Note: the PDK is modified. The flow below ran on IHP SG13G2 with a modified .lib file, in which the cells' delays, pin capacitances and power were randomly rescaled. The results are therefore not those of the original IHP SG13G2. The other PDK files (.lef, .gds, wire RC) are unchanged.

### config.mk
export PLATFORM = ihp-sg13g2
export DESIGN_NAME = abs_argmax_stream_fp32_flat
export DESIGN_NICKNAME = d
export VERILOG_FILES = /design/src/rtl/verisparse_pkg.sv /design/src/rtl/abs_argmax_stream_fp32_if.sv /design/src/rtl/fp32_sat_abs.sv /design/src/rtl/abs_argmax_stream_fp32.sv /design/src/flat_wrapper.sv
export SDC_FILE = /design/constraint.sdc
export NUM_CORES = 1
export LEC_CHECK = 0
export BUFFER_PORTS_ARGS = -buffer_cell sg13g2_buf_2
export CELL_PAD_IN_SITES_DETAIL_PLACEMENT = 2
export CELL_PAD_IN_SITES_GLOBAL_PLACEMENT = 2
export CORE_MARGIN = 35
export CORE_UTILIZATION = 37
export CTS_CLUSTER_DIAMETER = 150
export DETAILED_ROUTE_END_ITERATION = 12
export LIB_FILES = /design/modified/sg13g2_stdcell_typ_1p20V_25C.lib
export PLACE_DENSITY_LB_ADDON = 0.3
export RECOVER_POWER = 50
export SLEW_MARGIN = 30
export SYNTH_ARGS = -nofsm -noshare
export SYNTH_HDL_FRONTEND = slang
export SYNTH_SLANG_ARGS = --single-unit
### constraint.sdc
create_clock -name clock -period 3.5 [get_ports clock]
set_input_delay 0.175 -clock clock [delete_from_list [all_inputs] [get_ports clock]]
set_output_delay 0.175 -clock clock [all_outputs]
set_load 0.02 [all_outputs]
### src/rtl/verisparse_pkg.sv
// Shared types and constants for the sparse-recovery datapath.
//
// Contents:
//   fp_32_t        signed 32-bit sample word
//   FP32_MAX/MIN   extreme representable sample values
//   argmax_state_t state encoding of the streaming arg-max reduction
//   sat_abs()      saturating absolute value (-2^31 maps to FP32_MAX)
package verisparse_pkg;

    typedef logic signed [31:0] fp_32_t;

    localparam fp_32_t FP32_MAX = 32'sh7FFF_FFFF;
    localparam fp_32_t FP32_MIN = 32'sh8000_0000;

    typedef enum logic [1:0] {
        IDLE  = 2'd0,
        ACCUM = 2'd1,
        DONE  = 2'd2
    } argmax_state_t;

    // Two's complement negation of FP32_MIN wraps to itself, so it is
    // clamped to the largest positive value instead.
    function automatic fp_32_t sat_abs(input fp_32_t x);
        fp_32_t r;
        if (x == FP32_MIN) begin
            r = FP32_MAX;
        end else if (x[31]) begin
            r = -x;
        end else begin
            r = x;
        end
        return r;
    endfunction

endpackage

### src/rtl/abs_argmax_stream_fp32_if.sv
// Stream interface of the arg-max reduction: sample input channel and
// result output channel, both valid/ready.
//
// Signals:
//   in_valid/in_ready/in_data/in_last     sample stream (source -> block)
//   out_valid/out_ready                   result handshake (block -> sink)
//   out_value/out_index/out_count         winning value, its index, frame length
//   out_overflow                          frame was cut at the maximum length
// Modports:
//   slave   the reduction block
//   master  the surrounding datapath (sample source and result sink)
interface abs_argmax_stream_fp32_if
    import verisparse_pkg::*;
#(
    parameter int IDX_W = 10
);

    logic             in_valid;
    logic             in_ready;
    fp_32_t           in_data;
    logic             in_last;

    logic             out_valid;
    logic             out_ready;
    fp_32_t           out_value;
    logic [IDX_W-1:0] out_index;
    logic [IDX_W:0]   out_count;
    logic             out_overflow;

    modport slave (
        input  in_valid, in_data, in_last, out_ready,
        output in_ready, out_valid, out_value, out_index, out_count, out_overflow
    );

    modport master (
        output in_valid, in_data, in_last, out_ready,
        input  in_ready, out_valid, out_value, out_index, out_count, out_overflow
    );

endinterface

### src/rtl/fp32_sat_abs.sv
// Combinational saturating absolute value of an fp_32_t sample.
// Shared by the magnitude-based reduction blocks.
//
// Ports:
//   i_data  input  fp_32_t  signed sample
//   o_abs   output fp_32_t  |i_data|, with -2^31 clamped to FP32_MAX
module fp32_sat_abs
    import verisparse_pkg::*;
(
    input  fp_32_t i_data,
    output fp_32_t o_abs
);

    assign o_abs = sat_abs(i_data);

endmodule

### src/rtl/abs_argmax_stream_fp32.sv
// Streaming arg-max reduction. Consumes one frame of fp_32_t samples
// (terminated by in_last, or force-terminated at MAX_LEN samples) and
// presents the largest magnitude, its 0-based index and the frame length.
//
// Ports:
//   clock      input   clock, all logic on posedge
//   resetN     input   synchronous active-low reset
//   io_stream  slave modport of abs_argmax_stream_fp32_if
//
// Parameters:
//   MAX_LEN  maximum samples per frame
//   IDX_W    index width, $clog2(MAX_LEN)
//   USE_ABS  1: compare saturating |x|; 0: compare signed x
//
// State | meaning
// IDLE  | no sample of the current frame accepted yet
// ACCUM | frame in progress, running best/index/count valid
// DONE  | result held on out_*, waiting for the consumer
module abs_argmax_stream_fp32
    import verisparse_pkg::*;
#(
    parameter int MAX_LEN = 1024,
    parameter int IDX_W   = $clog2(MAX_LEN),
    parameter bit USE_ABS = 1'b1
)(
    input  logic                    clock,
    input  logic                    resetN,
    abs_argmax_stream_fp32_if.slave io_stream
);

    localparam logic [IDX_W:0] CNT_ONE = (IDX_W + 1)'(1);
    localparam logic [IDX_W:0] CNT_MAX = (IDX_W + 1)'(MAX_LEN);

    argmax_state_t    r_state;
    fp_32_t           r_best;
    logic [IDX_W-1:0] r_idx;
    logic [IDX_W:0]   r_count;
    logic             r_overflow;
    logic             r_in_ready;
    logic             r_out_valid;

    fp_32_t           w_mag;
    logic             w_accept;
    logic             w_take;
    logic             w_better;
    logic             w_hit_max;
    logic             w_end;
    logic [IDX_W:0]   w_new_count;

    generate
        if (USE_ABS) begin : g_abs
            fp32_sat_abs u_sat_abs (
                .i_data (io_stream.in_data),
                .o_abs  (w_mag)
            );
        end else begin : g_raw
            assign w_mag = io_stream.in_data;
        end
    endgenerate

    always_comb begin
        w_accept    = io_stream.in_valid && r_in_ready;
        w_take      = r_out_valid && io_stream.out_ready;
        // Length of the frame including the beat currently offered.
        w_new_count = (r_state == IDLE) ? CNT_ONE : (r_count + CNT_ONE);
        // Strict compare keeps the earliest index on ties.
        w_better    = (w_mag > r_best);
        w_hit_max   = (w_new_count == CNT_MAX);
        w_end       = io_stream.in_last || w_hit_max;
    end

    always_ff @(posedge clock) begin
        if (!resetN) begin
            r_state     <= IDLE;
            r_best      <= '0;
            r_idx       <= '0;
            r_count     <= '0;
            r_overflow  <= 1'b0;
            r_in_ready  <= 1'b0;
            r_out_valid <= 1'b0;
        end else begin
            case (r_state)
                IDLE: begin
                    r_in_ready  <= 1'b1;
                    r_out_valid <= 1'b0;
                    if (w_accept) begin
                        r_best  <= w_mag;
                        r_idx   <= '0;
                        r_count <= w_new_count;
                        if (w_end) begin
                            r_state     <= DONE;
                            r_overflow  <= !io_stream.in_last;
                            r_in_ready  <= 1'b0;
                            r_out_valid <= 1'b1;
                        end else begin
                            r_state <= ACCUM;
                        end
                    end
                end

                ACCUM: begin
                    r_in_ready  <= 1'b1;
                    r_out_valid <= 1'b0;
                    if (w_accept) begin
                        if (w_better) begin
                            r_best <= w_mag;
                            // r_count is the 0-based index of this beat and is
                            // below MAX_LEN here, so the truncation is exact.
                            r_idx  <= r_count[IDX_W-1:0];
                        end
                        r_count <= w_new_count;
                        if (w_end) begin
                            r_state     <= DONE;
                            r_overflow  <= !io_stream.in_last;
                            r_in_ready  <= 1'b0;
                            r_out_valid <= 1'b1;
                        end
                    end
                end

                DONE: begin
                    if (w_take) begin
                        r_state     <= IDLE;
                        r_overflow  <= 1'b0;
                        r_in_ready  <= 1'b1;
                        r_out_valid <= 1'b0;
                    end
                end

                default: begin
                    r_state     <= IDLE;
                    r_in_ready  <= 1'b1;
                    r_out_valid <= 1'b0;
                end
            endcase
        end
    end

    // Result fields come straight from the frozen running registers.
    assign io_stream.in_ready     = r_in_ready;
    assign io_stream.out_valid    = r_out_valid;
    assign io_stream.out_value    = r_best;
    assign io_stream.out_index    = r_idx;
    assign io_stream.out_count    = r_count;
    assign io_stream.out_overflow = r_overflow;

endmodule

### src/flat_wrapper.sv
// flat-port wrapper written by rule: the top's interface ports become plain ports
module abs_argmax_stream_fp32_flat import verisparse_pkg::*;
#(
    parameter int MAX_LEN = 1024,
    parameter int IDX_W   = $clog2(MAX_LEN),
    parameter bit USE_ABS = 1'b1
)
  (clock, resetN, io_stream_in_valid, io_stream_in_data, io_stream_in_last, io_stream_out_ready, io_stream_in_ready, io_stream_out_valid, io_stream_out_value, io_stream_out_index, io_stream_out_count, io_stream_out_overflow);
  abs_argmax_stream_fp32_if #(.IDX_W(IDX_W)) io_stream_i ();
  input  logic clock;
  input  logic resetN;
  input wire logic [$bits(io_stream_i.in_valid)-1:0] io_stream_in_valid;
  input wire logic [$bits(io_stream_i.in_data)-1:0] io_stream_in_data;
  input wire logic [$bits(io_stream_i.in_last)-1:0] io_stream_in_last;
  input wire logic [$bits(io_stream_i.out_ready)-1:0] io_stream_out_ready;
  output wire logic [$bits(io_stream_i.in_ready)-1:0] io_stream_in_ready;
  output wire logic [$bits(io_stream_i.out_valid)-1:0] io_stream_out_valid;
  output wire logic [$bits(io_stream_i.out_value)-1:0] io_stream_out_value;
  output wire logic [$bits(io_stream_i.out_index)-1:0] io_stream_out_index;
  output wire logic [$bits(io_stream_i.out_count)-1:0] io_stream_out_count;
  output wire logic [$bits(io_stream_i.out_overflow)-1:0] io_stream_out_overflow;
  assign io_stream_i.in_valid = io_stream_in_valid;
  assign io_stream_i.in_data = io_stream_in_data;
  assign io_stream_i.in_last = io_stream_in_last;
  assign io_stream_i.out_ready = io_stream_out_ready;
  assign io_stream_in_ready = io_stream_i.in_ready;
  assign io_stream_out_valid = io_stream_i.out_valid;
  assign io_stream_out_value = io_stream_i.out_value;
  assign io_stream_out_index = io_stream_i.out_index;
  assign io_stream_out_count = io_stream_i.out_count;
  assign io_stream_out_overflow = io_stream_i.out_overflow;
  abs_argmax_stream_fp32 #(.MAX_LEN(MAX_LEN), .IDX_W(IDX_W), .USE_ABS(USE_ABS)) u_core (.clock(clock), .resetN(resetN), .io_stream(io_stream_i));
endmodule
### ihp-sg13g2_excerpts/config.mk
# From ihp-sg13g2/config.mk (excerpt)
# A value set with ?= is a default, which the design's own settings replace.
export DONT_USE_CELLS += \
sg13g2_lgcp_1 \
sg13g2_sighold \
sg13g2_slgcp_1 \
sg13g2_dfrbp_2
export IO_PLACER_V ?= Metal2
export IO_PLACER_H ?= Metal3
export CORE_MARGIN ?= 17.5
export PLACE_DENSITY ?= 0.65
export MIN_ROUTING_LAYER    ?= Metal2
export MAX_ROUTING_LAYER    ?= Metal5
### ihp-sg13g2_excerpts/tech.lef
# From ihp-sg13g2/lef/sg13g2_tech.lef (excerpt)
LAYER Metal1
  TYPE ROUTING ;
  DIRECTION HORIZONTAL ;
  PITCH 0.42 ;
  WIDTH 0.16 ;
END Metal1
LAYER Metal2
  TYPE ROUTING ;
  DIRECTION VERTICAL ;
  PITCH 0.48 ;
  WIDTH 0.20 ;
END Metal2
LAYER Metal3
  TYPE ROUTING ;
  DIRECTION HORIZONTAL ;
  PITCH 0.42 ;
  WIDTH 0.20 ;
END Metal3
LAYER Metal4
  TYPE ROUTING ;
  DIRECTION VERTICAL ;
  PITCH 0.48 ;
  WIDTH 0.20 ;
END Metal4
LAYER Metal5
  TYPE ROUTING ;
  DIRECTION HORIZONTAL ;
  PITCH 0.42 ;
  WIDTH 0.20 ;
END Metal5
# From ihp-sg13g2/lef/sg13g2_stdcell.lef (excerpt)
SITE CoreSite
  CLASS CORE ;
  SIZE 0.48 BY 3.78 ;
END CoreSite
### ihp-sg13g2_excerpts/setRC.tcl
# From ihp-sg13g2/setRC.tcl (excerpt)
# Resistance in kohm and capacitance in pF, per um of wire. Final timing uses extracted values instead.
set_layer_rc -layer Metal2 -resistance 2.53519E-03 -capacitance 1.69121E-04
set_layer_rc -layer Metal3 -resistance 1.54329E-03 -capacitance 1.82832E-04
set_layer_rc -layer Metal4 -resistance 6.31424E-04 -capacitance 1.66454E-04
set_layer_rc -layer Metal5 -resistance 6.84051E-04 -capacitance 8.57431E-05
set_wire_rc -signal -resistance 2.07259E-03 -capacitance 1.73072E-04
set_wire_rc -clock -resistance 2.48603E-03 -capacitance 1.44812E-04
### ihp-sg13g2_excerpts/modified/cells.lib
/* modified .lib: these are not the original PDK's values */
/* Excerpt of the modified library that the flow read. Cells: for some kinds of gate, the type with
   the most instances after synthesis of run 1. It also covers part of the worst setup path after
   synthesis of run 1. Some of that path's arcs have their delay table, with only the index points
   near the path's slews and loads. Where several tables fit an arc's edges, the slowest sets its
   delay; tables that set no delay on this path are left out. Further tables are examples, with
   their first few index points only. Other cells, attributes and tables are omitted. */
/* /design/modified/sg13g2_stdcell_typ_1p20V_25C.lib (modified) */
library (sg13g2_stdcell_typ_1p20V_25C) {
  delay_model : table_lookup;
  capacitive_load_unit (1,pf);
  leakage_power_unit : "1pW";
  time_unit : "1ns";
  voltage_unit : "1V";
  nom_voltage : 1.2;
  power_lut_template (POWER_7x7ds1) {
    variable_1 : input_transition_time;
    variable_2 : total_output_net_capacitance;
  }
  lu_table_template (TIMING_DELAY_7x7ds1) {
    variable_1 : input_net_transition;
    variable_2 : total_output_net_capacitance;
  }
  power_lut_template (passive_POWER_7x1ds1) {
    variable_1 : input_transition_time;
  }
  cell (sg13g2_a21oi_1) {
    area : 9.072;
    cell_leakage_power : 179.729;
    pin (Y) {
      direction : "output";
      function : "!((A1*A2)+B1)";
      timing () {
        related_pin : "A1";
        timing_sense : negative_unate;
        timing_type : combinational;
        cell_rise (TIMING_DELAY_7x7ds1) {
          index_1 ("0.0186, 0.0966, 0.174");
          index_2 ("0.001, 0.0234, 0.039");
          values ( \
            "0.0342444, 0.130453, 0.196177", \
            "0.0530329, 0.154148, 0.220182", \
            "0.0633177, 0.17407, 0.240944" \
          );
        }
      }
    }
    pin (A1) {
      direction : "input";
      capacitance : 0.00313448;
    }
    pin (A2) {
      direction : "input";
      capacitance : 0.00317147;
    }
    pin (B1) {
      direction : "input";
      capacitance : 0.00299342;
    }
  }
  cell (sg13g2_and2_1) {
    area : 9.072;
    cell_leakage_power : 180.269;
    pin (X) {
      direction : "output";
      function : "(A*B)";
      timing () {
        related_pin : "A";
        timing_sense : positive_unate;
        timing_type : combinational;
        cell_rise (TIMING_DELAY_7x7ds1) {
          index_1 ("0.0186, 0.0966");
          index_2 ("0.001, 0.0234, 0.039");
          values ( \
            "0.0510491, 0.104013, 0.137664", \
            "0.0758351, 0.129549, 0.163141" \
          );
        }
      }
    }
    pin (A) {
      direction : "input";
      capacitance : 0.00221203;
    }
    pin (B) {
      direction : "input";
      capacitance : 0.00220642;
    }
  }
  cell (sg13g2_buf_1) {
    area : 7.2576;
    cell_leakage_power : 130.174;
    pin (X) {
      direction : "output";
      function : "A";
      timing () {
        related_pin : "A";
        timing_sense : positive_unate;
        timing_type : combinational;
        cell_fall (TIMING_DELAY_7x7ds1) {
          index_1 ("0.0186, 0.0966");
          index_2 ("0.001, 0.0234, 0.039, 0.0648");
          values ( \
            "0.0479555, 0.0981808, 0.129924, 0.182153", \
            "0.077788, 0.129344, 0.161147, 0.213418" \
          );
        }
      }
    }
    pin (A) {
      direction : "input";
      capacitance : 0.00205968;
    }
  }
  cell (sg13g2_buf_8) {
    area : 23.5872;
    pin (X) {
      direction : "output";
      function : "A";
      timing () {
        related_pin : "A";
        timing_sense : positive_unate;
        timing_type : combinational;
        cell_fall (TIMING_DELAY_7x7ds1) {
          index_1 ("0.0186, 0.0966, 0.174");
          index_2 ("0.001, 0.1872, 0.312");
          values ( \
            "0.0573671, 0.117011, 0.149515", \
            "0.0911802, 0.151925, 0.184483", \
            "0.113693, 0.176407, 0.208979" \
          );
        }
      }
    }
    pin (A) {
      direction : "input";
      capacitance : 0.00779486;
    }
  }
  cell (sg13g2_dfrbpq_1) {
    area : 48.9888;
    cell_leakage_power : 827.036;
    pin (Q) {
      direction : "output";
      function : "IQ";
      timing () {
        related_pin : "CLK";
        timing_sense : non_unate;
        timing_type : rising_edge;
        cell_rise (TIMING_DELAY_7x7ds1) {
          index_1 ("0.0186, 0.0966");
          index_2 ("0.001, 0.0234, 0.039");
          values ( \
            "0.193827, 0.274729, 0.328441", \
            "0.240415, 0.32203, 0.375886" \
          );
        }
      }
    }
    pin (CLK) {
      direction : "input";
      capacitance : 0.00238192;
      internal_power () {
        rise_power (passive_POWER_7x1ds1) {
          index_1 ("0.0186, 0.0966, 0.174");
          values ( \
            "0.00927931, 0.00895482, 0.008977" \
          );
        }
      }
    }
    pin (D) {
      direction : "input";
      capacitance : 0.00122087;
    }
    pin (RESET_B) {
      direction : "input";
      capacitance : 0.00437453;
    }
    ff (IQ,IQN) {
      clear : "RESET_B'";
      clocked_on : "CLK";
      next_state : "D";
    }
  }
  cell (sg13g2_inv_1) {
    area : 5.4432;
    cell_leakage_power : 64.8933;
    pin (Y) {
      direction : "output";
      function : "!(A)";
      timing () {
        related_pin : "A";
        timing_sense : negative_unate;
        timing_type : combinational;
        cell_rise (TIMING_DELAY_7x7ds1) {
          index_1 ("0.0186, 0.0966, 0.174");
          index_2 ("0.001, 0.0234, 0.039");
          values ( \
            "0.0152179, 0.0628237, 0.0948214", \
            "0.0294767, 0.0942605, 0.127533", \
            "0.0365999, 0.119162, 0.156315" \
          );
        }
      }
    }
    pin (A) {
      direction : "input";
      capacitance : 0.00312552;
    }
  }
  cell (sg13g2_mux2_1) {
    area : 18.144;
    cell_leakage_power : 317.777;
    pin (X) {
      direction : "output";
      function : "(!S*A0)+(S*A1)";
      timing () {
        related_pin : "S";
        timing_sense : positive_unate;
        timing_type : combinational;
        when : "(!A0 * A1)";
        cell_rise (TIMING_DELAY_7x7ds1) {
          index_1 ("0.0186, 0.0966, 0.174, 0.3294, 0.6408");
          index_2 ("0.001, 0.0234, 0.039");
          values ( \
            "0.102708, 0.190693, 0.246174", \
            "0.144036, 0.232771, 0.28839", \
            "0.173628, 0.263768, 0.319503", \
            "0.217569, 0.310787, 0.366664", \
            "0.279386, 0.379942, 0.43564" \
          );
        }
      }
      timing () {
        related_pin : "S";
        timing_sense : negative_unate;
        timing_type : combinational;
        when : "(A0 * !A1)";
        cell_rise (TIMING_DELAY_7x7ds1) {
          index_1 ("0.0186, 0.0966, 0.174, 0.3294, 0.6408");
          index_2 ("0.001, 0.0234, 0.039");
          values ( \
            "0.146764, 0.234701, 0.290178", \
            "0.189056, 0.277125, 0.332621", \
            "0.215358, 0.303394, 0.358789", \
            "0.252689, 0.340807, 0.396281", \
            "0.304312, 0.392732, 0.448213" \
          );
        }
      }
      internal_power () {
        related_pin : "S";
        rise_power (POWER_7x7ds1) {
          index_1 ("0.0186, 0.0966, 0.174");
          index_2 ("0.001, 0.0234, 0.039");
          values ( \
            "0.00934907, 0.00974109, 0.00976942", \
            "0.00925499, 0.00962713, 0.00968728", \
            "0.00922286, 0.00952207, 0.00958552" \
          );
        }
      }
    }
    pin (A0) {
      direction : "input";
      capacitance : 0.00283616;
    }
    pin (A1) {
      direction : "input";
      capacitance : 0.0029423;
    }
    pin (S) {
      direction : "input";
      capacitance : 0.00515132;
    }
  }
  cell (sg13g2_nand2_1) {
    area : 7.2576;
    cell_leakage_power : 77.1833;
    pin (Y) {
      direction : "output";
      function : "!(A*B)";
    }
    pin (A) {
      direction : "input";
      capacitance : 0.00225103;
    }
    pin (B) {
      direction : "input";
      capacitance : 0.00232293;
    }
  }
  cell (sg13g2_nand4_1) {
    area : 10.8864;
    pin (Y) {
      direction : "output";
      function : "!(A*B*C*D)";
      timing () {
        related_pin : "C";
        timing_sense : negative_unate;
        timing_type : combinational;
        cell_fall (TIMING_DELAY_7x7ds1) {
          index_1 ("0.0186, 0.0966");
          index_2 ("0.001, 0.0234");
          values ( \
            "0.0696869, 0.22626", \
            "0.0922592, 0.25265" \
          );
        }
      }
    }
    pin (A) {
      direction : "input";
      capacitance : 0.0022394;
    }
    pin (B) {
      direction : "input";
      capacitance : 0.00234807;
    }
    pin (C) {
      direction : "input";
      capacitance : 0.00236267;
    }
    pin (D) {
      direction : "input";
      capacitance : 0.00233949;
    }
  }
  cell (sg13g2_nor2_1) {
    area : 7.2576;
    cell_leakage_power : 104.484;
    pin (Y) {
      direction : "output";
      function : "!(A+B)";
      internal_power () {
        related_pin : "B";
        rise_power (POWER_7x7ds1) {
          index_1 ("0.0186, 0.0966");
          index_2 ("0.001, 0.0234, 0.039");
          values ( \
            "0.00221144, 0.00262507, 0.00262755", \
            "0.00212886, 0.0023743, 0.00240947" \
          );
        }
      }
    }
    pin (A) {
      direction : "input";
      capacitance : 0.00343597;
    }
    pin (B) {
      direction : "input";
      capacitance : 0.00329854;
    }
  }
  cell (sg13g2_nor4_1) {
    area : 10.8864;
    pin (Y) {
      direction : "output";
      function : "!(A+B+C+D)";
      timing () {
        related_pin : "B";
        timing_sense : negative_unate;
        timing_type : combinational;
        cell_rise (TIMING_DELAY_7x7ds1) {
          index_1 ("0.0186, 0.0966");
          index_2 ("0.001, 0.0234, 0.039");
          values ( \
            "0.137607, 0.468492, 0.695712", \
            "0.168683, 0.501093, 0.729056" \
          );
        }
        cell_fall (TIMING_DELAY_7x7ds1) {
          index_1 ("0.0966, 0.174");
          index_2 ("0.001, 0.0234");
          values ( \
            "0.0779497, 0.162156", \
            "0.102174, 0.207978" \
          );
        }
      }
    }
    pin (A) {
      direction : "input";
      capacitance : 0.00337503;
    }
    pin (B) {
      direction : "input";
      capacitance : 0.00339339;
    }
    pin (C) {
      direction : "input";
      capacitance : 0.00335873;
    }
    pin (D) {
      direction : "input";
      capacitance : 0.00320083;
    }
  }
  cell (sg13g2_o21ai_1) {
    area : 9.072;
    cell_leakage_power : 177.296;
    pin (Y) {
      direction : "output";
      function : "!((A1+A2)*B1)";
      timing () {
        related_pin : "A1";
        timing_sense : negative_unate;
        timing_type : combinational;
        cell_rise (TIMING_DELAY_7x7ds1) {
          index_1 ("0.0186, 0.0966");
          index_2 ("0.001, 0.0234");
          values ( \
            "0.0855571, 0.286243", \
            "0.122046, 0.327721" \
          );
        }
      }
    }
    pin (A1) {
      direction : "input";
      capacitance : 0.0028321;
    }
    pin (A2) {
      direction : "input";
      capacitance : 0.0028061;
    }
    pin (B1) {
      direction : "input";
      capacitance : 0.00269609;
    }
  }
  cell (sg13g2_or2_1) {
    area : 9.072;
    cell_leakage_power : 110.299;
    pin (X) {
      direction : "output";
      function : "(A+B)";
      timing () {
        related_pin : "A";
        timing_sense : positive_unate;
        timing_type : combinational;
        cell_rise (TIMING_DELAY_7x7ds1) {
          index_1 ("0.0186, 0.0966");
          index_2 ("0.001, 0.0234, 0.039");
          values ( \
            "0.065949, 0.143139, 0.193956", \
            "0.109431, 0.187233, 0.238111" \
          );
        }
      }
    }
    pin (A) {
      direction : "input";
      capacitance : 0.00244406;
    }
    pin (B) {
      direction : "input";
      capacitance : 0.00227415;
    }
  }
  cell (sg13g2_tiehi) {
    area : 7.2576;
    cell_leakage_power : 67.3567;
    pin (L_HI) {
      direction : "output";
      function : "1";
    }
  }
  cell (sg13g2_xnor2_1) {
    area : 14.5152;
    cell_leakage_power : 259.04;
    pin (Y) {
      direction : "output";
      function : "!(A^B)";
      timing () {
        related_pin : "A";
        timing_sense : non_unate;
        timing_type : combinational;
        cell_rise (TIMING_DELAY_7x7ds1) {
          index_1 ("0.0186, 0.0966, 0.174");
          index_2 ("0.001, 0.0234, 0.039");
          values ( \
            "0.041885, 0.14354, 0.212787", \
            "0.0630921, 0.168309, 0.237837", \
            "0.0762663, 0.189703, 0.259831" \
          );
        }
      }
    }
    pin (A) {
      direction : "input";
      capacitance : 0.00466609;
    }
    pin (B) {
      direction : "input";
      capacitance : 0.0042233;
    }
  }
}
The following results are with the modified .lib, not the original.
Word-level counts from Yosys, hierarchy flattened
Cells that the tools add are included.
Word-level totals
  bits in registers: 58
  input bits: 37
  output and inout bits: 56
  logic and storage cells: 61
Operators by class
  $add $sub $neg: 2
  order comparisons: 1
  eq/ne operators: 11
  muxes and demuxes: 28
  reduce and logical (&&, ||, !) cells: 12
Operator list (count)
  two-way mux 32 bit: 5
  case mux 32 bit (2 select lines): 1
  equality test 32 bit (second input constant): 1
  greater-than comparator 32 bit: 1
  negator 32 bit: 1
  two-way mux 10 bit: 3
  case mux 10 bit (2 select lines): 1
  inequality test 2 x 1 -> 1 bit (second input constant): 7
  AND reduction 4 bit: 3
  adder 11 x 1 -> 11 bit (second input constant): 1
  equality test 11 bit (second input constant): 1
  two-way mux 11 bit: 1
  two-way mux 2 bit: 5
  two-way mux 1 bit: 8
  case mux 1 bit (2 select lines): 3
  case mux 2 bit (3 select lines): 1
  nonzero test 2 bit: 2
  equality test 2 x 1 -> 1 bit (second input constant): 1
  equality test 2 bit (second input constant): 1
  logical AND 1 bit: 2
  logical NOT 2 bit: 1
  AND reduction 2 bit: 1
  OR reduction 2 bit: 1
  logical NOT 1 bit: 1
  logical OR 1 bit: 1

Logic depth before layout (Yosys ltp)
Gate-level depths: netlist of run 1.
  depth in word-level cells: 7
  mapped depth: 17

Modules after synthesis
Synthesis of run 1 repeated with hierarchy kept, for this count alone.
Second synthesis, totals
  cells, all modules: 586
  area, all modules: 8556.6 sq um
Modules (own cells, without submodules)
  abs_argmax_stream_fp32: instances 1, cells each 416, area an instance 6749.5 sq um, sequential area each 2841.4 sq um
  fp32_sat_abs: instances 1, cells each 170, area an instance 1807.1 sq um, sequential area each 0.0 sq um

Worst setup path before layout of run 1
Ideal clock, no wire load.
  path kind: input-to-reg
  start: in io_stream_in_data[0]
  end: reg u_core.r_best[10], in the netlist u_core.io_stream.out_value[10]
  setup time: 0.149 ns
  arrival time: 2.352 ns
  path slack: 0.998 ns
  stages on the path: 15
  path buffers: 4
  path through: buf_1 -> nor4_1 -> nand4_1 -> buf_1 -> o21ai_1 -> mux2_1 -> nand4_1 -> nor4_2 -> nand4_1 -> nor4_2 -> nor4_1 -> nand2b_2 -> buf_8 -> buf_16 -> mux2_1
On the way
  longest elaborated chain between the ends: 6
  elaborated cells between the ends (all ways): 11
RTL lines
  start, declared: RTL line flat_wrapper.sv:13  | input wire logic [$bits(io_stream_i.in_data)-1:0] io_stream_in_data;
  negator 32 bit: RTL line verisparse_pkg.sv:28  | r = -x;
  two-way mux 32 bit: RTL line verisparse_pkg.sv:27  | end else if (x[31]) begin
  two-way mux 32 bit *: RTL line verisparse_pkg.sv:25  | if (x == FP32_MIN) begin
  greater-than comparator 32 bit / two-way mux 32 bit (equally long branches): RTL line abs_argmax_stream_fp32.sv:67, abs_argmax_stream_fp32.sv:105
  inequality test 2 x 1 -> 1 bit (no line) / two-way mux 32 bit (equally long branches)
  AND reduction 4 bit (no line) / case mux 32 bit (2 select lines) (equally long branches)
  end signal, assigned: RTL line abs_argmax_stream_fp32.sv:87  | r_best <= w_mag;
  end signal, assigned: RTL line abs_argmax_stream_fp32.sv:106  | r_best <= w_mag;
  end, declared: RTL line abs_argmax_stream_fp32.sv:35  | fp_32_t r_best;
Mark *: on every way between the ends. The rest lies on a longest branch, timed or not. The select of a mux whose other input is x is not followed.
A chain may end at the register's enable or synchronous reset.

Worst setup path after layout of run 1
  start: in io_stream_in_data[5]
  end: reg u_core.r_best[24], in the netlist u_core.io_stream.out_value[24]
The elaborated chain is that of the path after synthesis.

The excerpt's cells in the synthesized netlist of run 1
Instances and area
  nor2_1: count 85, area 616.9 sq um
  buf_1: count 66, area 479.0 sq um
  dfrbpq_1: count 57, area 2792.4 sq um
  and2_1: count 54, area 489.9 sq um
  o21ai_1: count 54, area 489.9 sq um
  a21oi_1: count 53, area 480.8 sq um
  mux2_1: count 47, area 852.8 sq um
  inv_1: count 38, area 206.8 sq um
  nand2_1: count 34, area 246.8 sq um
  xnor2_1: count 21, area 304.8 sq um
  nand4_1: count 21, area 228.6 sq um
  nor4_1: count 19, area 206.8 sq um
  or2_1: count 14, area 127.0 sq um
  buf_8: count 1, area 23.6 sq um
  tiehi: count 1, area 7.3 sq um
  other types (20): count 205, area 2550.6 sq um
  total: count 770, area 10103.9 sq um

Cell delays on the worst setup path before layout of run 1
Ideal clock, no wire load.
Launch
  path kind: input-to-reg
  input arrival: 0.1750 ns
Arcs
  buf_1: arc A -> X, edges fall -> fall, slew at the input 0.0000 ns, fanout 10, load capacitance 0.0273 pF, cell delay 0.0986 ns, arrival at the output 0.2736 ns
  nor4_1: arc B -> Y, edges fall -> rise, slew at the input 0.0830 ns, fanout 3, load capacitance 0.0064 pF, cell delay 0.2433 ns, arrival at the output 0.5169 ns
  nand4_1: arc A -> Y, edges rise -> fall, slew at the input 0.2118 ns, fanout 1, load capacitance 0.0020 pF, cell delay 0.1036 ns, arrival at the output 0.6206 ns
  buf_1: arc A -> X, edges fall -> fall, slew at the input 0.0808 ns, fanout 4, load capacitance 0.0113 pF, cell delay 0.0952 ns, arrival at the output 0.7158 ns
  o21ai_1: arc A1 -> Y, edges fall -> rise, slew at the input 0.0416 ns, fanout 3, load capacitance 0.0127 pF, cell delay 0.2015 ns, arrival at the output 0.9173 ns
  mux2_1: arc S -> X, edges rise -> rise, slew at the input 0.2186 ns, fanout 1, load capacitance 0.0024 pF, cell delay 0.1921 ns, arrival at the output 1.1095 ns
  nand4_1: arc C -> Y, edges rise -> fall, slew at the input 0.0391 ns, fanout 2, load capacitance 0.0100 pF, cell delay 0.1392 ns, arrival at the output 1.2486 ns
  nor4_2: arc A -> Y, edges fall -> rise, slew at the input 0.1288 ns, fanout 2, load capacitance 0.0048 pF, cell delay 0.2069 ns, arrival at the output 1.4555 ns
  nand4_1: arc D -> Y, edges rise -> fall, slew at the input 0.1324 ns, fanout 2, load capacitance 0.0099 pF, cell delay 0.1671 ns, arrival at the output 1.6226 ns
  nor4_2: arc B -> Y, edges fall -> rise, slew at the input 0.1299 ns, fanout 2, load capacitance 0.0067 pF, cell delay 0.2154 ns, arrival at the output 1.8381 ns
  nor4_1: arc B -> Y, edges rise -> fall, slew at the input 0.1539 ns, fanout 1, load capacitance 0.0017 pF, cell delay 0.0990 ns, arrival at the output 1.9370 ns
  nand2b_2: arc A_N -> Y, edges fall -> fall, slew at the input 0.0609 ns, fanout 1, load capacitance 0.0077 pF, cell delay 0.1057 ns, arrival at the output 2.0427 ns
  buf_8: arc A -> X, edges fall -> fall, slew at the input 0.0363 ns, fanout 5, load capacitance 0.0661 pF, cell delay 0.0860 ns, arrival at the output 2.1287 ns
  buf_16: arc A -> X, edges fall -> fall, slew at the input 0.0368 ns, fanout 10, load capacitance 0.0510 pF, cell delay 0.0734 ns, arrival at the output 2.2021 ns
  mux2_1: arc S -> X, edges fall -> rise, slew at the input 0.0237 ns, fanout 1, load capacitance 0.0012 pF, cell delay 0.1504 ns, arrival at the output 2.3525 ns
At the end point
  arrival time: 2.3525 ns
  data required time: 3.3506 ns
  path slack: 0.9980 ns

The following results are with the modified .lib, not the original.
==> impl_results.html, run 1 <==
<table>
<tr><th>Metric</th><th>Value</th></tr>
<tr><th colspan="2">Finish</th></tr>
<tr><td># nets final</td><td>959</td></tr>
<tr><td>Layout Area Growth over Synthesis</td><td>16.0%</td></tr>
<tr><td>Fin area</td><td>11700 µm²</td></tr>
<tr><td>Number of antenna cells inserted</td><td>0</td></tr>
<tr><td>Most frequent standard cell in the layout excluding fill and tap cells</td><td>sg13g2_buf_1</td></tr>
<tr><td>Share of post-route cells with drive strength above 1</td><td>slightly below 8%</td></tr>
<tr><td>Most used cells in the layout excluding fill and tap cells</td><td>sg13g2_buf_1 (115), sg13g2_nor2_1 (85), sg13g2_dfrbpq_1 (57), sg13g2_tiehi (57)</td></tr>
<tr><th colspan="2">CTS</th></tr>
<tr><td>H-tree depth</td><td>4</td></tr>
<tr><td>Clk slew on worst S/H paths</td><td>0.02 ns</td></tr>
<tr><td>Number of CTS-inserted buffers</td><td>17</td></tr>
<tr><td>CTS tree</td><td>built</td></tr>
<tr><td>Hold-fix buffer count after cts</td><td>0</td></tr>
<tr><td>Insertion delay to the later sink of the worst-skew pair</td><td>0.26 ns</td></tr>
<tr><td>Cells resized by post-CTS repair</td><td>0</td></tr>
<tr><td>Clock sinks</td><td>57</td></tr>
<tr><td>Root Buffer Master</td><td>sg13g2_buf_8</td></tr>
<tr><td>Max Root-Sink Buffers</td><td>2</td></tr>
<tr><td># Post-CTS Setup Buffers</td><td>0</td></tr>
<tr><th colspan="2">Placement</th></tr>
<tr><td>Number of buffers inserted by port buffering</td><td>91</td></tr>
<tr><td>DP Wirelength</td><td>25200 µm</td></tr>
<tr><td>Placed cell area</td><td>11000 µm²</td></tr>
<tr><td>GP Congestion</td><td>0.528</td></tr>
<tr><th colspan="2">Pwr</th></tr>
<tr><td>Maximum vdd ir drop</td><td>0.00723 V</td></tr>
<tr><td>Cell area power density</td><td>175 nW/µm²</td></tr>
<tr><td>P_leak</td><td>1.10 µW</td></tr>
<tr><th colspan="2">Timing</th></tr>
<tr><td>Headroom to the max-slew limit</td><td>between 80% and 90%</td></tr>
<tr><td>Max-fanout violation count</td><td>1</td></tr>
<tr><td>Final Slew Violations</td><td>0</td></tr>
<tr><td>Post-route clock period utilization</td><td>87.9%</td></tr>
<tr><td>Peak clock frequency supported by timing</td><td>325 MHz</td></tr>
<tr><td>Setup repair after global routing missed its margin</td><td>false</td></tr>
<tr><td>Slew at the pin with the worst max-slew slack</td><td>0.454 ns</td></tr>
<tr><td>Time the final worst path needs with I/O delays and setup</td><td>3.08 ns</td></tr>
<tr><td>Clock skew</td><td>around 0.012 ns</td></tr>
<tr><td>Final hold viol count</td><td>0</td></tr>
<tr><td>Final count of negative-setup-slack endpoints</td><td>0</td></tr>
<tr><td>Total negative slack</td><td>0 ns</td></tr>
<tr><th colspan="2">Floorplanning</th></tr>
<tr><td>Count of pins on the block boundary</td><td>93</td></tr>
<tr><td>Core area</td><td>about 26000 µm²</td></tr>
<tr><td>Die height</td><td>about 240 µm</td></tr>
<tr><td>Die X</td><td>235 µm</td></tr>
<tr><td>Row cnt</td><td>42</td></tr>
<tr><td>Effective utilization at floorplan</td><td>between 30 and 40%</td></tr>
<tr><td>Die footprint</td><td>55300 µm²</td></tr>
<tr><td>Tapcells</td><td>0</td></tr>
<tr><th colspan="2">Yosys</th></tr>
<tr><td>Cells after synthesis</td><td>770</td></tr>
<tr><td>Number of warning messages in the yosys log</td><td>1</td></tr>
<tr><td>Mean instance size in the synthesized netlist</td><td>13.1 µm²</td></tr>
<tr><td>Count of state elements after synthesis</td><td>57</td></tr>
<tr><td>Post-synthesis cell type count</td><td>35</td></tr>
<tr><td>Area of the mapped netlist</td><td>10100 µm²</td></tr>
<tr><td>Share of the yosys chip area belonging to registers</td><td>27.6%</td></tr>
<tr><th colspan="2">Global routing</th></tr>
<tr><td>Global routing usage on Metal3</td><td>11.5%</td></tr>
<tr><td>Metal4 capacity usage during global routing</td><td>less than 1%</td></tr>
<tr><td>Most used routing layer in global routing</td><td>Metal2</td></tr>
<tr><td>Global-route wire length before repair</td><td>47300 µm</td></tr>
<tr><td>Number of antenna violations at the first check in global routing</td><td>0</td></tr>
<tr><td>Overall global routing resource usage</td><td>7.42%</td></tr>
<tr><td>Metal2 demand-to-capacity share in global routing</td><td>18.9%</td></tr>
<tr><td>GRT overflow</td><td>0</td></tr>
<tr><td>Maximum number of pins on one net before global-route repair</td><td>17</td></tr>
<tr><td>Number of global-route vias before repair</td><td>6406</td></tr>
<tr><th colspan="2">Job</th></tr>
<tr><td>Max-capacitance violation count</td><td>0</td></tr>
<tr><th colspan="2">Worst setup path</th></tr>
<tr><td>CP Capture Type</td><td>flip-flop</td></tr>
<tr><td>Crit path DAT</td><td>3.18 ns</td></tr>
<tr><td>Maximum fanout encountered on the critical timing path</td><td>8</td></tr>
<tr><td>Critical Path RT</td><td>3.61 ns</td></tr>
<tr><td>Critical path class</td><td>primary input to flip-flop</td></tr>
<tr><td>Critical path startpoint category</td><td>primary input</td></tr>
<tr><td>Worst setup slack for register-to-register paths</td><td>0.95 ns</td></tr>
<tr><th colspan="2">Routing</th></tr>
<tr><td>Detailed router's first-iteration violation count</td><td>~360</td></tr>
<tr><td>Via/cell ratio</td><td>~6.4</td></tr>
<tr><td>Via Count</td><td>5948</td></tr>
<tr><td>Detailed Routing Iterations Pass 1</td><td>6</td></tr>
<tr><td>Remaining antenna violation count after routing</td><td>0</td></tr>
<tr><td>Average wire per cell in the routed design</td><td>33.2 µm</td></tr>
<tr><td>Post-route DRC violation count</td><td>0</td></tr>
<tr><td>Post-detailed-routing wire length</td><td>30800 µm</td></tr>
<tr><th colspan="2">Run status</th></tr>
<tr><td>Violations in the final reports</td><td>fanout limit</td></tr>
<tr><td>Status</td><td>complete, but fails checks</td></tr>
<tr><th colspan="2">Min path</th></tr>
<tr><td>Path type of the worst min-delay path</td><td>primary input to flip-flop</td></tr>
</table>
## flip-flops by register name, summed over array words and instances, names as in the netlist
signal	flops
u_core.r_state	2
u_core.io_stream.out_count	11
u_core.io_stream.out_index	10
u_core.io_stream.out_overflow	1
u_core.io_stream.out_value	31
u_core.io_stream.out_valid	1
u_core.io_stream.in_ready	1
## final cells by class
class / instances / area [µm²]
Sequential cell: 57 / 2790
Tie cell: 58 / 421
Timing Repair Buffer: 157 / 1240
Inverter: 38 / 207
Clock buffer: 24 / 813
Fill cell: 1843 / 14500
Multi-Input combinational cell: 593 / 6250
## per-layer routing
layer,wire [µm],vias up
Metal3,13300,74
Metal1,-,2974
Metal4,416,0
Metal5,0,-
Metal2,17100,2900
## critical path, cell delays in order
cell	delay, ns
sg13g2_buf_2	0.12
sg13g2_nor2_1	0.29
sg13g2_nand4_1	0.29
sg13g2_buf_1	0.19
sg13g2_buf_1	0.18
sg13g2_buf_1	0.16
sg13g2_o21ai_1	0.16
sg13g2_xnor2_1	0.13
sg13g2_nand2_1	0.09
sg13g2_xor2_1	0.09
sg13g2_or4_1	0.31
sg13g2_nor4_1	0.28
sg13g2_buf_1	0.13
sg13g2_a21oi_1	0.06
sg13g2_nand2b_2	0.04
sg13g2_buf_4	0.11
sg13g2_buf_1	0.15
sg13g2_mux2_1	0.24
## Yosys cell counts, drive strengths merged
cell / n / area [µm²]
nand3: 28 / 254
or3: 4 / 50.8
nand3b: 3 / 38.1
nand2: 34 / 247
a221oi: 19 / 276
or4: 8 / 116
nand4: 21 / 229
nand2b: 20 / 187
and2: 54 / 490
or2: 14 / 127
dfrbpq: 57 / 2790
xor2: 14 / 203
a21oi: 53 / 481
mux2: 47 / 853
nor3: 32 / 298
nor2: 85 / 617
a21o: 17 / 216
nor4: 24 / 316
nor2b: 14 / 127
and4: 5 / 72.6
tiehi: 1 / 7.26
buf: 80 / 844
a22oi: 13 / 141
and3: 9 / 114
o21ai: 54 / 490
inv: 38 / 207
tielo: 1 / 7.26
xnor2: 21 / 305
## final timing paths
kind,start,end,cells past startpoint
worst max-delay path,io_stream_in_data[5],u_core.io_stream.out_value[24],18
worst min-delay path,resetN,u_core.r_state[1],2
worst max register to register,u_core.io_stream.out_value[25],u_core.io_stream.out_value[24],14
worst min register to register,u_core.io_stream.out_overflow,u_core.io_stream.out_overflow,2
## logic make-up (layout without fill, tap and decap cells)
logic type	after synthesis	after routing	synth area share (%)
and+or+nand+nor	355	355	32.5
AOI/OAI and AO/OA	156	156	15.9
buffers and inverters	118	219	10.4
DFF	57	57	27.6
muxes	47	47	8.44
xor gates and xnor gates	35	35	5.03
other	2	58	0.144
## report_power, final
group          internal (µW)  total (µW)  switching (µW)
clock network            668         928             259
registers                770         792            22.2
logic                    140         336             196
## metrics by stage
| stage | hold slack [ns] | setup slack, ns | utilization (%) | cells | total power, µW |
|---|---|---|---|---|---|
| after detailed placement | 0.339 | 0.200 | 42.0 | 903 | 1140 |
| after global placement | 0.316 | 0.280 | 42.0 | 903 | 1120 |
| final | 0.0972 | 0.424 | 44.7 | 927 | 2060 |
| after global routing | 0.0849 | 0.254 | 44.7 | 927 | 2140 |
| after floorplan | 0.269 | 0.998 | - | 826 | 1040 |
| after CTS | 0.0823 | 0.456 | 45.1 | 927 | 2080 |
Note: power is estimated with default switching activity, not from simulation.
==> run 2: changes to the inputs <==
--- a/config.mk
+++ b/config.mk
@@ -8,10 +8,12 @@
 export BUFFER_PORTS_ARGS = -buffer_cell sg13g2_buf_2
 export CELL_PAD_IN_SITES_DETAIL_PLACEMENT = 2
 export CELL_PAD_IN_SITES_GLOBAL_PLACEMENT = 2
+export CORE_ASPECT_RATIO = 1.25
 export CORE_MARGIN = 35
 export CORE_UTILIZATION = 37
 export CTS_CLUSTER_DIAMETER = 150
 export DETAILED_ROUTE_END_ITERATION = 12
+export HOLD_SLACK_MARGIN = 0.02
 export LIB_FILES = /design/modified/sg13g2_stdcell_typ_1p20V_25C.lib
 export PLACE_DENSITY_LB_ADDON = 0.3
 export RECOVER_POWER = 50
The following results are with the modified .lib, not the original.
==> run 2 against run 1 <==
  * The run still ends with fanout limit unresolved
  * Wire length up 1.7%
  * Utilization down 0.91 points
  * Global-route usage grew 0.053 points
  * First-iteration DRC count up 0.83%
  * Clock power hardly changed
  * Critical endpoint is now u_core.io_stream.out_value[8]
  * Sequential share of layout area barely moved
  * Hold slack gained 0.026 ns
==> impl_results.html, run 2 (synthesized netlist as in run 1, its figures left out) <==
<table>
<tr><th>Metric</th><th>Value</th></tr>
<tr><th colspan="2">Floorplanning</th></tr>
<tr><td>Die X</td><td>218 µm</td></tr>
<tr><td>Core area</td><td>26700 µm²</td></tr>
<tr><td>Tapcells</td><td>0</td></tr>
<tr><td>Die height</td><td>255 µm</td></tr>
<tr><td>Effective utilization at floorplan</td><td>37.8%</td></tr>
<tr><td>Row cnt</td><td>48</td></tr>
<tr><td>Die footprint</td><td>55500 µm²</td></tr>
<tr><td>Count of pins on the block boundary</td><td>93</td></tr>
<tr><th colspan="2">CTS</th></tr>
<tr><td>Clock sinks</td><td>57</td></tr>
<tr><td>Hold-fix buffer count after cts</td><td>0</td></tr>
<tr><td>CTS tree</td><td>built</td></tr>
<tr><td>Cells resized by post-CTS repair</td><td>0</td></tr>
<tr><td>Number of CTS-inserted buffers</td><td>17</td></tr>
<tr><td>Root Buffer Master</td><td>sg13g2_buf_8</td></tr>
<tr><td># Post-CTS Setup Buffers</td><td>0</td></tr>
<tr><td>Insertion delay to the later sink of the worst-skew pair</td><td>0.26 ns</td></tr>
<tr><td>Clk slew on worst S/H paths</td><td>0.02 ns</td></tr>
<tr><td>H-tree depth</td><td>4</td></tr>
<tr><td>Max Root-Sink Buffers</td><td>2</td></tr>
<tr><th colspan="2">Worst setup path</th></tr>
<tr><td>Cell with the largest stage delay on the worst path</td><td>sg13g2_o21ai_1</td></tr>
<tr><td>CP Capture Type</td><td>flip-flop</td></tr>
<tr><td>Worst-path cell chain</td><td>buf_2 &gt; nor4_2 &gt; buf_1 &gt; nand4_1 &gt; o21ai_1 &gt; mux2_1 &gt; nand4_1 &gt; nor4_2 &gt; nand4_1 &gt; nor4_1 &gt; a21oi_1 &gt; nand2b_2 &gt; buf_8 &gt; buf_2 &gt; mux2_1</td></tr>
<tr><td>Crit path DAT</td><td>3.31 ns</td></tr>
<tr><td>Largest stage delay on the critical path</td><td>0.41 ns</td></tr>
<tr><td>Critical path startpoint category</td><td>primary input</td></tr>
<tr><td>Maximum fanout encountered on the critical timing path</td><td>8</td></tr>
<tr><td>Critical path class</td><td>primary input to flip-flop</td></tr>
<tr><td>Cell repeated most along the worst path</td><td>sg13g2_nand4_1</td></tr>
<tr><td>Critical Path RT</td><td>3.60 ns</td></tr>
<tr><th colspan="2">Global routing</th></tr>
<tr><td>Maximum number of pins on one net before global-route repair</td><td>17</td></tr>
<tr><td>Number of global-route vias before repair</td><td>approximately 6.4k</td></tr>
<tr><td>GRT overflow</td><td>0</td></tr>
<tr><td>Overall global routing resource usage</td><td>7.47%</td></tr>
<tr><td>Global-route wire length before repair</td><td>47800 µm</td></tr>
<tr><td>Number of antenna violations at the first check in global routing</td><td>0</td></tr>
<tr><th colspan="2">Finish</th></tr>
<tr><td># nets final</td><td>960</td></tr>
<tr><td>Most used cells in the layout excluding fill and tap cells</td><td>sg13g2_buf_1 (118), sg13g2_nor2_1 (85), sg13g2_dfrbpq_1 (57), sg13g2_tiehi (57)</td></tr>
<tr><td>Fin area</td><td>11700 µm²</td></tr>
<tr><td>Most frequent standard cell in the layout excluding fill and tap cells</td><td>sg13g2_buf_1</td></tr>
<tr><td>Share of post-route cells with drive strength above 1</td><td>7.65%</td></tr>
<tr><td>Core occupancy in the finished layout</td><td>a little over two fifths</td></tr>
<tr><td>Flip-flop count of the largest register, all copies and words added</td><td>31</td></tr>
<tr><td>Layout Area Growth over Synthesis</td><td>15.9%</td></tr>
<tr><td>Number of antenna cells inserted</td><td>0</td></tr>
<tr><th colspan="2">Timing</th></tr>
<tr><td>Total negative slack</td><td>0 ns</td></tr>
<tr><td>Final Slew Violations</td><td>0</td></tr>
<tr><td>Clock skew</td><td>0.0119 ns</td></tr>
<tr><td>Max-fanout violation count</td><td>1</td></tr>
<tr><td>Peak clock frequency supported by timing</td><td>~310 MHz</td></tr>
<tr><td>Final count of negative-setup-slack endpoints</td><td>0</td></tr>
<tr><td>Time the final worst path needs with I/O delays and setup</td><td>between 3 and 4 ns</td></tr>
<tr><td>Post-route clock period utilization</td><td>between 90% and 100%</td></tr>
<tr><td>Headroom to the max-slew limit</td><td>81.8%</td></tr>
<tr><td>Final hold viol count</td><td>0</td></tr>
<tr><td>Setup repair after global routing missed its margin</td><td>false</td></tr>
<tr><td>Slew at the pin with the worst max-slew slack</td><td>0.457 ns</td></tr>
<tr><td>Final setup margin</td><td>0.282 ns</td></tr>
<tr><th colspan="2">Pwr</th></tr>
<tr><td>Maximum vdd ir drop</td><td>around 0.0031 V</td></tr>
<tr><td>P_leak</td><td>approximately 1.1 µW</td></tr>
<tr><td>Cell area power density</td><td>175 nW/µm²</td></tr>
<tr><td>Overall Power</td><td>2050 µW</td></tr>
<tr><th colspan="2">Run status</th></tr>
<tr><td>Status</td><td>complete, but fails checks</td></tr>
<tr><td>Violations in the final reports</td><td>fanout limit</td></tr>
<tr><th colspan="2">Placement</th></tr>
<tr><td>DP Wirelength</td><td>approximately 25000 µm</td></tr>
<tr><td>Minimum setup slack after placement</td><td>between 0.03 and 0.04 ns</td></tr>
<tr><td>GP Congestion</td><td>0.530</td></tr>
<tr><td>Placed cell area</td><td>11000 µm²</td></tr>
<tr><td>Number of buffers inserted by port buffering</td><td>91</td></tr>
<tr><th colspan="2">Routing</th></tr>
<tr><td>Average wire per cell in the routed design</td><td>33.7 µm</td></tr>
<tr><td>Remaining antenna violation count after routing</td><td>0</td></tr>
<tr><td>Detail Route Metal4 WL</td><td>around 1300 µm</td></tr>
<tr><td>Via Count</td><td>roughly 6.0k</td></tr>
<tr><td>Via/cell ratio</td><td>6.44</td></tr>
<tr><td>Wl on Metal2</td><td>17500 µm</td></tr>
<tr><td>Metal3 layer wire length in the routed design</td><td>around 12000 µm</td></tr>
<tr><td>Post-route DRC violation count</td><td>0</td></tr>
<tr><td>Detailed router's first-iteration violation count</td><td>365</td></tr>
<tr><td>Detailed Routing Iterations Pass 1</td><td>4</td></tr>
<tr><td>Post-detailed-routing wire length</td><td>between 30000 and 40000 µm</td></tr>
<tr><td>Uppermost layer routed</td><td>Metal5</td></tr>
<tr><th colspan="2">Job</th></tr>
<tr><td>Max-capacitance violation count</td><td>0</td></tr>
<tr><th colspan="2">Min path</th></tr>
<tr><td>Path type of the worst min-delay path</td><td>primary input to flip-flop</td></tr>
</table>
==> run 2: layout make-up <==
cell class / instances / area, µm²
clock buffers: 24 / 813
inverters: 38 / 207
flip-flops and latches: 57 / 2790
fillers: 1900 / 15000
multi-input cells: 593 / 6250
tie cells: 58 / 421
repair buffers: 158 / 1230
==> run 2: layer usage <==
metal	vias up	track usage, %
Metal5	-	0
Metal4	2	0.225
Metal3	142	10.4
Metal2	2865	20.3
Metal1	2967	-
==> run 2: stage by stage <==
| step | instances | hold WS [ns] |
|---|---|---|
| 2_1_floorplan | 826 | 0.269 |
| 3_3_place_gp | 904 | 0.316 |
| 3_5_place_dp | 904 | 0.321 |
| 4_1_cts | 928 | 0.105 |
| 5_1_grt | 928 | 0.119 |
| 6_report | 928 | 0.123 |
==> run 2: final timing paths <==
check | startpoint | end | slack (ns) | depth (start not counted)
hold / removal | io_stream_in_last | u_core.r_state[0] | 0.12 | 4
hold reg to reg | u_core.io_stream.out_overflow | u_core.io_stream.out_overflow | 0.33 | 2
setup reg to reg | u_core.io_stream.out_value[25] | u_core.io_stream.out_value[8] | 0.82 | 13
setup / recovery | io_stream_in_data[13] | u_core.io_stream.out_value[8] | 0.28 | 15
==> run 2: critical path: cells and delay by family <==
family	cells	cell delay, ns
simple gates	7	1.59
compound gates	2	0.53
buf+inv	4	0.52
mux	2	0.49
==> run 2: power by group <==
part	switching, µW	total [µW]	internal (µW)
sequential	21.9	792	770
combinational	197	336	139
clock	259	927	667
total	477	2050	1580
==> run 3: changes to the inputs <==
--- a/config.mk
+++ b/config.mk
@@ -5,17 +5,17 @@
 export SDC_FILE = /design/constraint.sdc
 export NUM_CORES = 1
 export LEC_CHECK = 0
+export ABC_AREA = 1
 export BUFFER_PORTS_ARGS = -buffer_cell sg13g2_buf_2
 export CELL_PAD_IN_SITES_DETAIL_PLACEMENT = 2
 export CELL_PAD_IN_SITES_GLOBAL_PLACEMENT = 2
 export CORE_ASPECT_RATIO = 1.25
-export CORE_MARGIN = 35
-export CORE_UTILIZATION = 37
+export CORE_UTILIZATION = 35
 export CTS_CLUSTER_DIAMETER = 150
 export DETAILED_ROUTE_END_ITERATION = 12
 export HOLD_SLACK_MARGIN = 0.02
 export LIB_FILES = /design/modified/sg13g2_stdcell_typ_1p20V_25C.lib
-export PLACE_DENSITY_LB_ADDON = 0.3
+export PLACE_DENSITY = 0.79
 export RECOVER_POWER = 50
 export SLEW_MARGIN = 30
 export SYNTH_ARGS = -nofsm -noshare
The following results are with the modified .lib, not the original.
==> run 3 against run 2 <==
  * The flow still finishes with violations (fanout limit)
  * Synthesized cell count fell by 16%
  * Register-to-register slack improved by 0.80 ns
  * Total power fell by 0.46%
  * Flip-flop and latch count did not move
  * Die area fell by 36%
  * Area after synthesis fell by 19%
  * Sequential share of layout area rose by 4.2 points
  * First-iteration DRC count fell by 49%
  * Wire length fell by 29%
  * Non-clock buffer count fell by 22
  * Clock skew fell by 0.0041 ns
  * Cell count fell by 10%
==> impl_results.html, run 3 <==
<table>
<tr><th>Metric</th><th>Value</th></tr>
<tr><th colspan="2">Run status</th></tr>
<tr><td>Status</td><td>complete, but fails checks</td></tr>
<tr><td>Violations in the final reports</td><td>fanout limit</td></tr>
<tr><th colspan="2">Floorplanning</th></tr>
<tr><td>Die X</td><td>172 µm</td></tr>
<tr><td>Tapcells</td><td>0</td></tr>
<tr><td>Effective utilization at floorplan</td><td>36.1%</td></tr>
<tr><td>Die height</td><td>about 210 µm</td></tr>
<tr><td>Count of pins on the block boundary</td><td>93</td></tr>
<tr><td>Core area</td><td>22800 µm²</td></tr>
<tr><td>Die footprint</td><td>35500 µm²</td></tr>
<tr><td>Row cnt</td><td>44</td></tr>
<tr><th colspan="2">Worst setup path</th></tr>
<tr><td>Critical Path RT</td><td>3.59 ns</td></tr>
<tr><td>Maximum fanout encountered on the critical timing path</td><td>8</td></tr>
<tr><td>Capture point of the worst reg-to-reg path</td><td>u_core.io_stream.out_index[5]</td></tr>
<tr><td>Worst setup slack for register-to-register paths</td><td>1.62 ns</td></tr>
<tr><td>Critical path startpoint category</td><td>primary input</td></tr>
<tr><td>Worst path bufs/invs</td><td>13</td></tr>
<tr><td>Cell repeated most along the worst path</td><td>sg13g2_nand2_1</td></tr>
<tr><td>Critical path class</td><td>primary input to flip-flop</td></tr>
<tr><td>Worst path top cell family by delay</td><td>simple AND/OR/NAND/NOR gates</td></tr>
<tr><td>Largest stage delay on the critical path</td><td>0.20 ns</td></tr>
<tr><td>Crit path DAT</td><td>3.13 ns</td></tr>
<tr><td>Cell with the largest stage delay on the worst path</td><td>sg13g2_nand4_1</td></tr>
<tr><td>CP Capture Type</td><td>flip-flop</td></tr>
<tr><td>Worst reg2reg startpoint</td><td>u_core.io_stream.out_value[10]</td></tr>
<tr><td>Cells on worst reg2reg path</td><td>23</td></tr>
<tr><th colspan="2">Yosys</th></tr>
<tr><td>Count of state elements after synthesis</td><td>57</td></tr>
<tr><td>Most used standard cell by instance count after synthesis</td><td>sg13g2_inv_1</td></tr>
<tr><td>Cells after synthesis</td><td>between 600 and 700</td></tr>
<tr><td>Number of warning messages in the yosys log</td><td>1</td></tr>
<tr><td>Share of the yosys chip area belonging to registers</td><td>between 30% and 40%</td></tr>
<tr><td>Commonest cells in the synthesized netlist</td><td>sg13g2_inv_1 (130), sg13g2_nand2_1 (117), sg13g2_nand3_1 (97), sg13g2_dfrbpq_1 (57), sg13g2_nand2_2 (47)</td></tr>
<tr><td>Leading register cell type out of synthesis</td><td>sg13g2_dfrbpq_1</td></tr>
<tr><td>Mean instance size in the synthesized netlist</td><td>12.7 µm²</td></tr>
<tr><td>Largest cells by area after synthesis</td><td>sg13g2_dfrbpq_1 (34%), sg13g2_nand3_1 (11%), sg13g2_nand2_1 (10%), sg13g2_inv_1 (8.6%), sg13g2_nand2_2 (6.2%)</td></tr>
<tr><td>Cell type contributing the most total cell area after synthesis</td><td>sg13g2_dfrbpq_1</td></tr>
<tr><td>Share of Yosys cell area claimed by the top area cell type</td><td>34.0%</td></tr>
<tr><td>Area of the mapped netlist</td><td>8220 µm²</td></tr>
<tr><td>Post-synthesis cell type count</td><td>27</td></tr>
<tr><th colspan="2">CTS</th></tr>
<tr><td>Cells resized by post-CTS repair</td><td>0</td></tr>
<tr><td>H-tree depth</td><td>4</td></tr>
<tr><td>CTS tree</td><td>built</td></tr>
<tr><td># Post-CTS Setup Buffers</td><td>0</td></tr>
<tr><td>Max Root-Sink Buffers</td><td>2</td></tr>
<tr><td>Insertion delay to the later sink of the worst-skew pair</td><td>0.25 ns</td></tr>
<tr><td>Root Buffer Master</td><td>sg13g2_buf_8</td></tr>
<tr><td>Number of CTS-inserted buffers</td><td>17</td></tr>
<tr><td>Clk slew on worst S/H paths</td><td>~0.020 ns</td></tr>
<tr><td>Hold-fix buffer count after cts</td><td>0</td></tr>
<tr><td>Clock sinks</td><td>between 50 and 60</td></tr>
<tr><th colspan="2">Routing</th></tr>
<tr><td>Average wire per cell in the routed design</td><td>roughly 27 µm</td></tr>
<tr><td>Detailed router's first-iteration violation count</td><td>187</td></tr>
<tr><td>Post-detailed-routing wire length</td><td>22300 µm</td></tr>
<tr><td>Via/cell ratio</td><td>roughly 5.5</td></tr>
<tr><td>Via Count</td><td>around 4.6k</td></tr>
<tr><td>Detailed Routing Iterations Pass 1</td><td>4</td></tr>
<tr><td>Post-route DRC violation count</td><td>0</td></tr>
<tr><td>Remaining antenna violation count after routing</td><td>0</td></tr>
<tr><th colspan="2">Global routing</th></tr>
<tr><td>GRT overflow</td><td>0</td></tr>
<tr><td>Global-route wire length before repair</td><td>35100 µm</td></tr>
<tr><td>Number of global-route vias before repair</td><td>4999</td></tr>
<tr><td>Overall global routing resource usage</td><td>~8.7%</td></tr>
<tr><td>Maximum number of pins on one net before global-route repair</td><td>17</td></tr>
<tr><td>Number of antenna violations at the first check in global routing</td><td>0</td></tr>
<tr><th colspan="2">Min path</th></tr>
<tr><td>End point of the worst hold path</td><td>u_core.io_stream.out_overflow</td></tr>
<tr><td>Startpoint of the worst hold path</td><td>io_stream_in_last</td></tr>
<tr><td>Hold Path Depth</td><td>4</td></tr>
<tr><td>Path type of the worst min-delay path</td><td>primary input to flip-flop</td></tr>
<tr><th colspan="2">Placement</th></tr>
<tr><td>DP Wirelength</td><td>17900 µm</td></tr>
<tr><td>Number of buffers inserted by port buffering</td><td>91</td></tr>
<tr><td>GP Congestion</td><td>0.491</td></tr>
<tr><td>Minimum setup slack after placement</td><td>about 0.22 ns</td></tr>
<tr><td>Placed cell area</td><td>between 9000 and 10000 µm²</td></tr>
<tr><th colspan="2">Timing</th></tr>
<tr><td>Max-fanout violation count</td><td>1</td></tr>
<tr><td>Tightest hold margin</td><td>0.123 ns</td></tr>
<tr><td>Post-route clock period utilization</td><td>86.8%</td></tr>
<tr><td>Clock skew</td><td>just under 0.008 ns</td></tr>
<tr><td>Total negative slack</td><td>0 ns</td></tr>
<tr><td>Setup repair after global routing missed its margin</td><td>false</td></tr>
<tr><td>Final hold viol count</td><td>0</td></tr>
<tr><td>Final Slew Violations</td><td>0</td></tr>
<tr><td>Headroom to the max-slew limit</td><td>90.6%</td></tr>
<tr><td>Final setup margin</td><td>0.460 ns</td></tr>
<tr><td>Time the final worst path needs with I/O delays and setup</td><td>3.04 ns</td></tr>
<tr><td>Slew at the pin with the worst max-slew slack</td><td>between 0.2 and 0.25 ns</td></tr>
<tr><td>Peak clock frequency supported by timing</td><td>329 MHz</td></tr>
<tr><td>Final count of negative-setup-slack endpoints</td><td>0</td></tr>
<tr><th colspan="2">Pwr</th></tr>
<tr><td>Combinational share of power</td><td>15.7%</td></tr>
<tr><td>Switching fraction of total power</td><td>23.4%</td></tr>
<tr><td>P_sw</td><td>478 µW</td></tr>
<tr><td>Clock group share of total power</td><td>44.9%</td></tr>
<tr><td>P_leak</td><td>between 0.9 and 1 µW</td></tr>
<tr><td>Maximum vdd ir drop</td><td>0.00566 V</td></tr>
<tr><td>Int Pwr</td><td>1570 µW</td></tr>
<tr><td>Cell area power density</td><td>205 nW/µm²</td></tr>
<tr><td>Portion of total power attributed to sequential cells</td><td>39.4%</td></tr>
<tr><th colspan="2">Finish</th></tr>
<tr><td>Fin area</td><td>9980 µm²</td></tr>
<tr><td>Layout Area Growth over Synthesis</td><td>21.3%</td></tr>
<tr><td>Most used cells in the layout excluding fill and tap cells</td><td>sg13g2_inv_1 (130), sg13g2_nand2_1 (117), sg13g2_nand3_1 (97), sg13g2_buf_1 (96)</td></tr>
<tr><td>Number of antenna cells inserted</td><td>0</td></tr>
<tr><td># nets final</td><td>a little under 900</td></tr>
<tr><td>Storage cell area</td><td>about 2800 µm²</td></tr>
<tr><td>Most frequent standard cell in the layout excluding fill and tap cells</td><td>sg13g2_inv_1</td></tr>
<tr><td>Area used by multi-input combinational logic</td><td>4140 µm²</td></tr>
<tr><td>Flip-flop count of the largest register, all copies and words added</td><td>31</td></tr>
<tr><td>Final-layout fill cell count</td><td>1650</td></tr>
<tr><td>Share of post-route cells with drive strength above 1</td><td>18.0%</td></tr>
<tr><th colspan="2">Job</th></tr>
<tr><td>Max-capacitance violation count</td><td>0</td></tr>
</table>
run 3: cell count changes in the layout (fill, tap and decap cells not counted), sizes merged, moves of 28 or more:
| cell | previous run | this run |
|---|---|---|
| nand2 | 34 | 164 |
| inv | 38 | 134 |
| nor2 | 85 | 9 |
| nand3 | 28 | 97 |
| and2 | 54 | 0 |
| mux2 | 47 | 0 |
| o21ai | 54 | 14 |
| nor3 | 32 | 4 |
run 3: power by group through the flow:
stage | combinational (µW) | sequential, µW | clock [µW]
after global routing | 357 | 811 | 961
after global placement | 311 | 811 | 0
final | 321 | 806 | 918
after CTS | 328 | 807 | 935
after floorplan | 223 | 820 | 0
after detailed placement | 322 | 812 | 0
run 3: layout make-up:
| cell class | count | area share, % |
|---|---|---|
| Sequential cell | 57 | 28.0 |
| Timing Repair Buffer | 136 | 10.7 |
| Inverter | 134 | 7.38 |
| Clock buffer | 24 | 8.15 |
| Tie cell | 58 | 4.22 |
| Multi-Input combinational cell | 425 | 41.5 |
run 3: kinds of logic after synthesis:
kind of cell / count (synthesis) / synth area share, %
XOR/XNOR: 28 / 4.94
AO/OA/AOI/OAI: 88 / 12.4
buffers and inverters: 164 / 15.5
other: 2 / 0.176
AND/OR/NAND/NOR: 309 / 33.0
flip-flops: 57 / 34.0
run 3: worst max path at each step:
| stage | startpoint | to | slack, ns | cells after the start |
|---|---|---|---|---|
| final | io_stream_in_data[0] | u_core.io_stream.out_index[5] | 0.46 | 42 |
| after global routing | io_stream_in_data[0] | u_core.io_stream.out_index[5] | 0.14 | 42 |
| after CTS | io_stream_in_data[0] | u_core.io_stream.out_index[5] | 0.46 | 40 |
| after detailed placement | io_stream_in_data[0] | u_core.io_stream.out_index[5] | 0.22 | 42 |
| after global placement | io_stream_in_data[0] | u_core.io_stream.out_index[6] | 0.39 | 40 |
| after floorplan | io_stream_in_data[0] | u_core.io_stream.out_value[20] | 1.12 | 35 |
run 3: stage by stage:
| step | total power (µW) | utilization (%) | std cells |
|---|---|---|---|
| after global routing | 2130 | 43.8 | 834 |
| after detailed placement | 1130 | 40.7 | 810 |
| after CTS | 2070 | 44.3 | 834 |
| after global placement | 1120 | 40.7 | 810 |
| after floorplan | 1040 | - | 704 |
| final | 2050 | 43.8 | 834 |
run 3: worst register-to-register path, stage delays in order (launching register included):
cell             delay, ns
sg13g2_dfrbpq_1       0.28
sg13g2_nand2b_1       0.10
sg13g2_nand4_1        0.14
sg13g2_inv_1          0.05
sg13g2_nand3_1        0.06
sg13g2_inv_1          0.03
sg13g2_nand2_1        0.04
sg13g2_nand2_1        0.03
sg13g2_nand2_1        0.04
sg13g2_nand2_1        0.03
sg13g2_nand2_1        0.04
sg13g2_nand2_1        0.03
sg13g2_nand2_1        0.04
sg13g2_nand2_1        0.04
sg13g2_nand2_2        0.03
sg13g2_nand2_1        0.03
sg13g2_nand2_1        0.05
sg13g2_nand2_2        0.03
sg13g2_nand3_1        0.10
sg13g2_nand2_2        0.13
sg13g2_buf_4          0.15
sg13g2_buf_1          0.15
sg13g2_nand2_2        0.07
sg13g2_a21oi_2        0.05
run 3: per-layer routing:
layer | wire length (µm) | track usage, %
Metal2 | 13700 | 23.8
Metal3 | 8430 | 11.9
Metal4 | 235 | 0.0376
Metal5 | 0 | 0
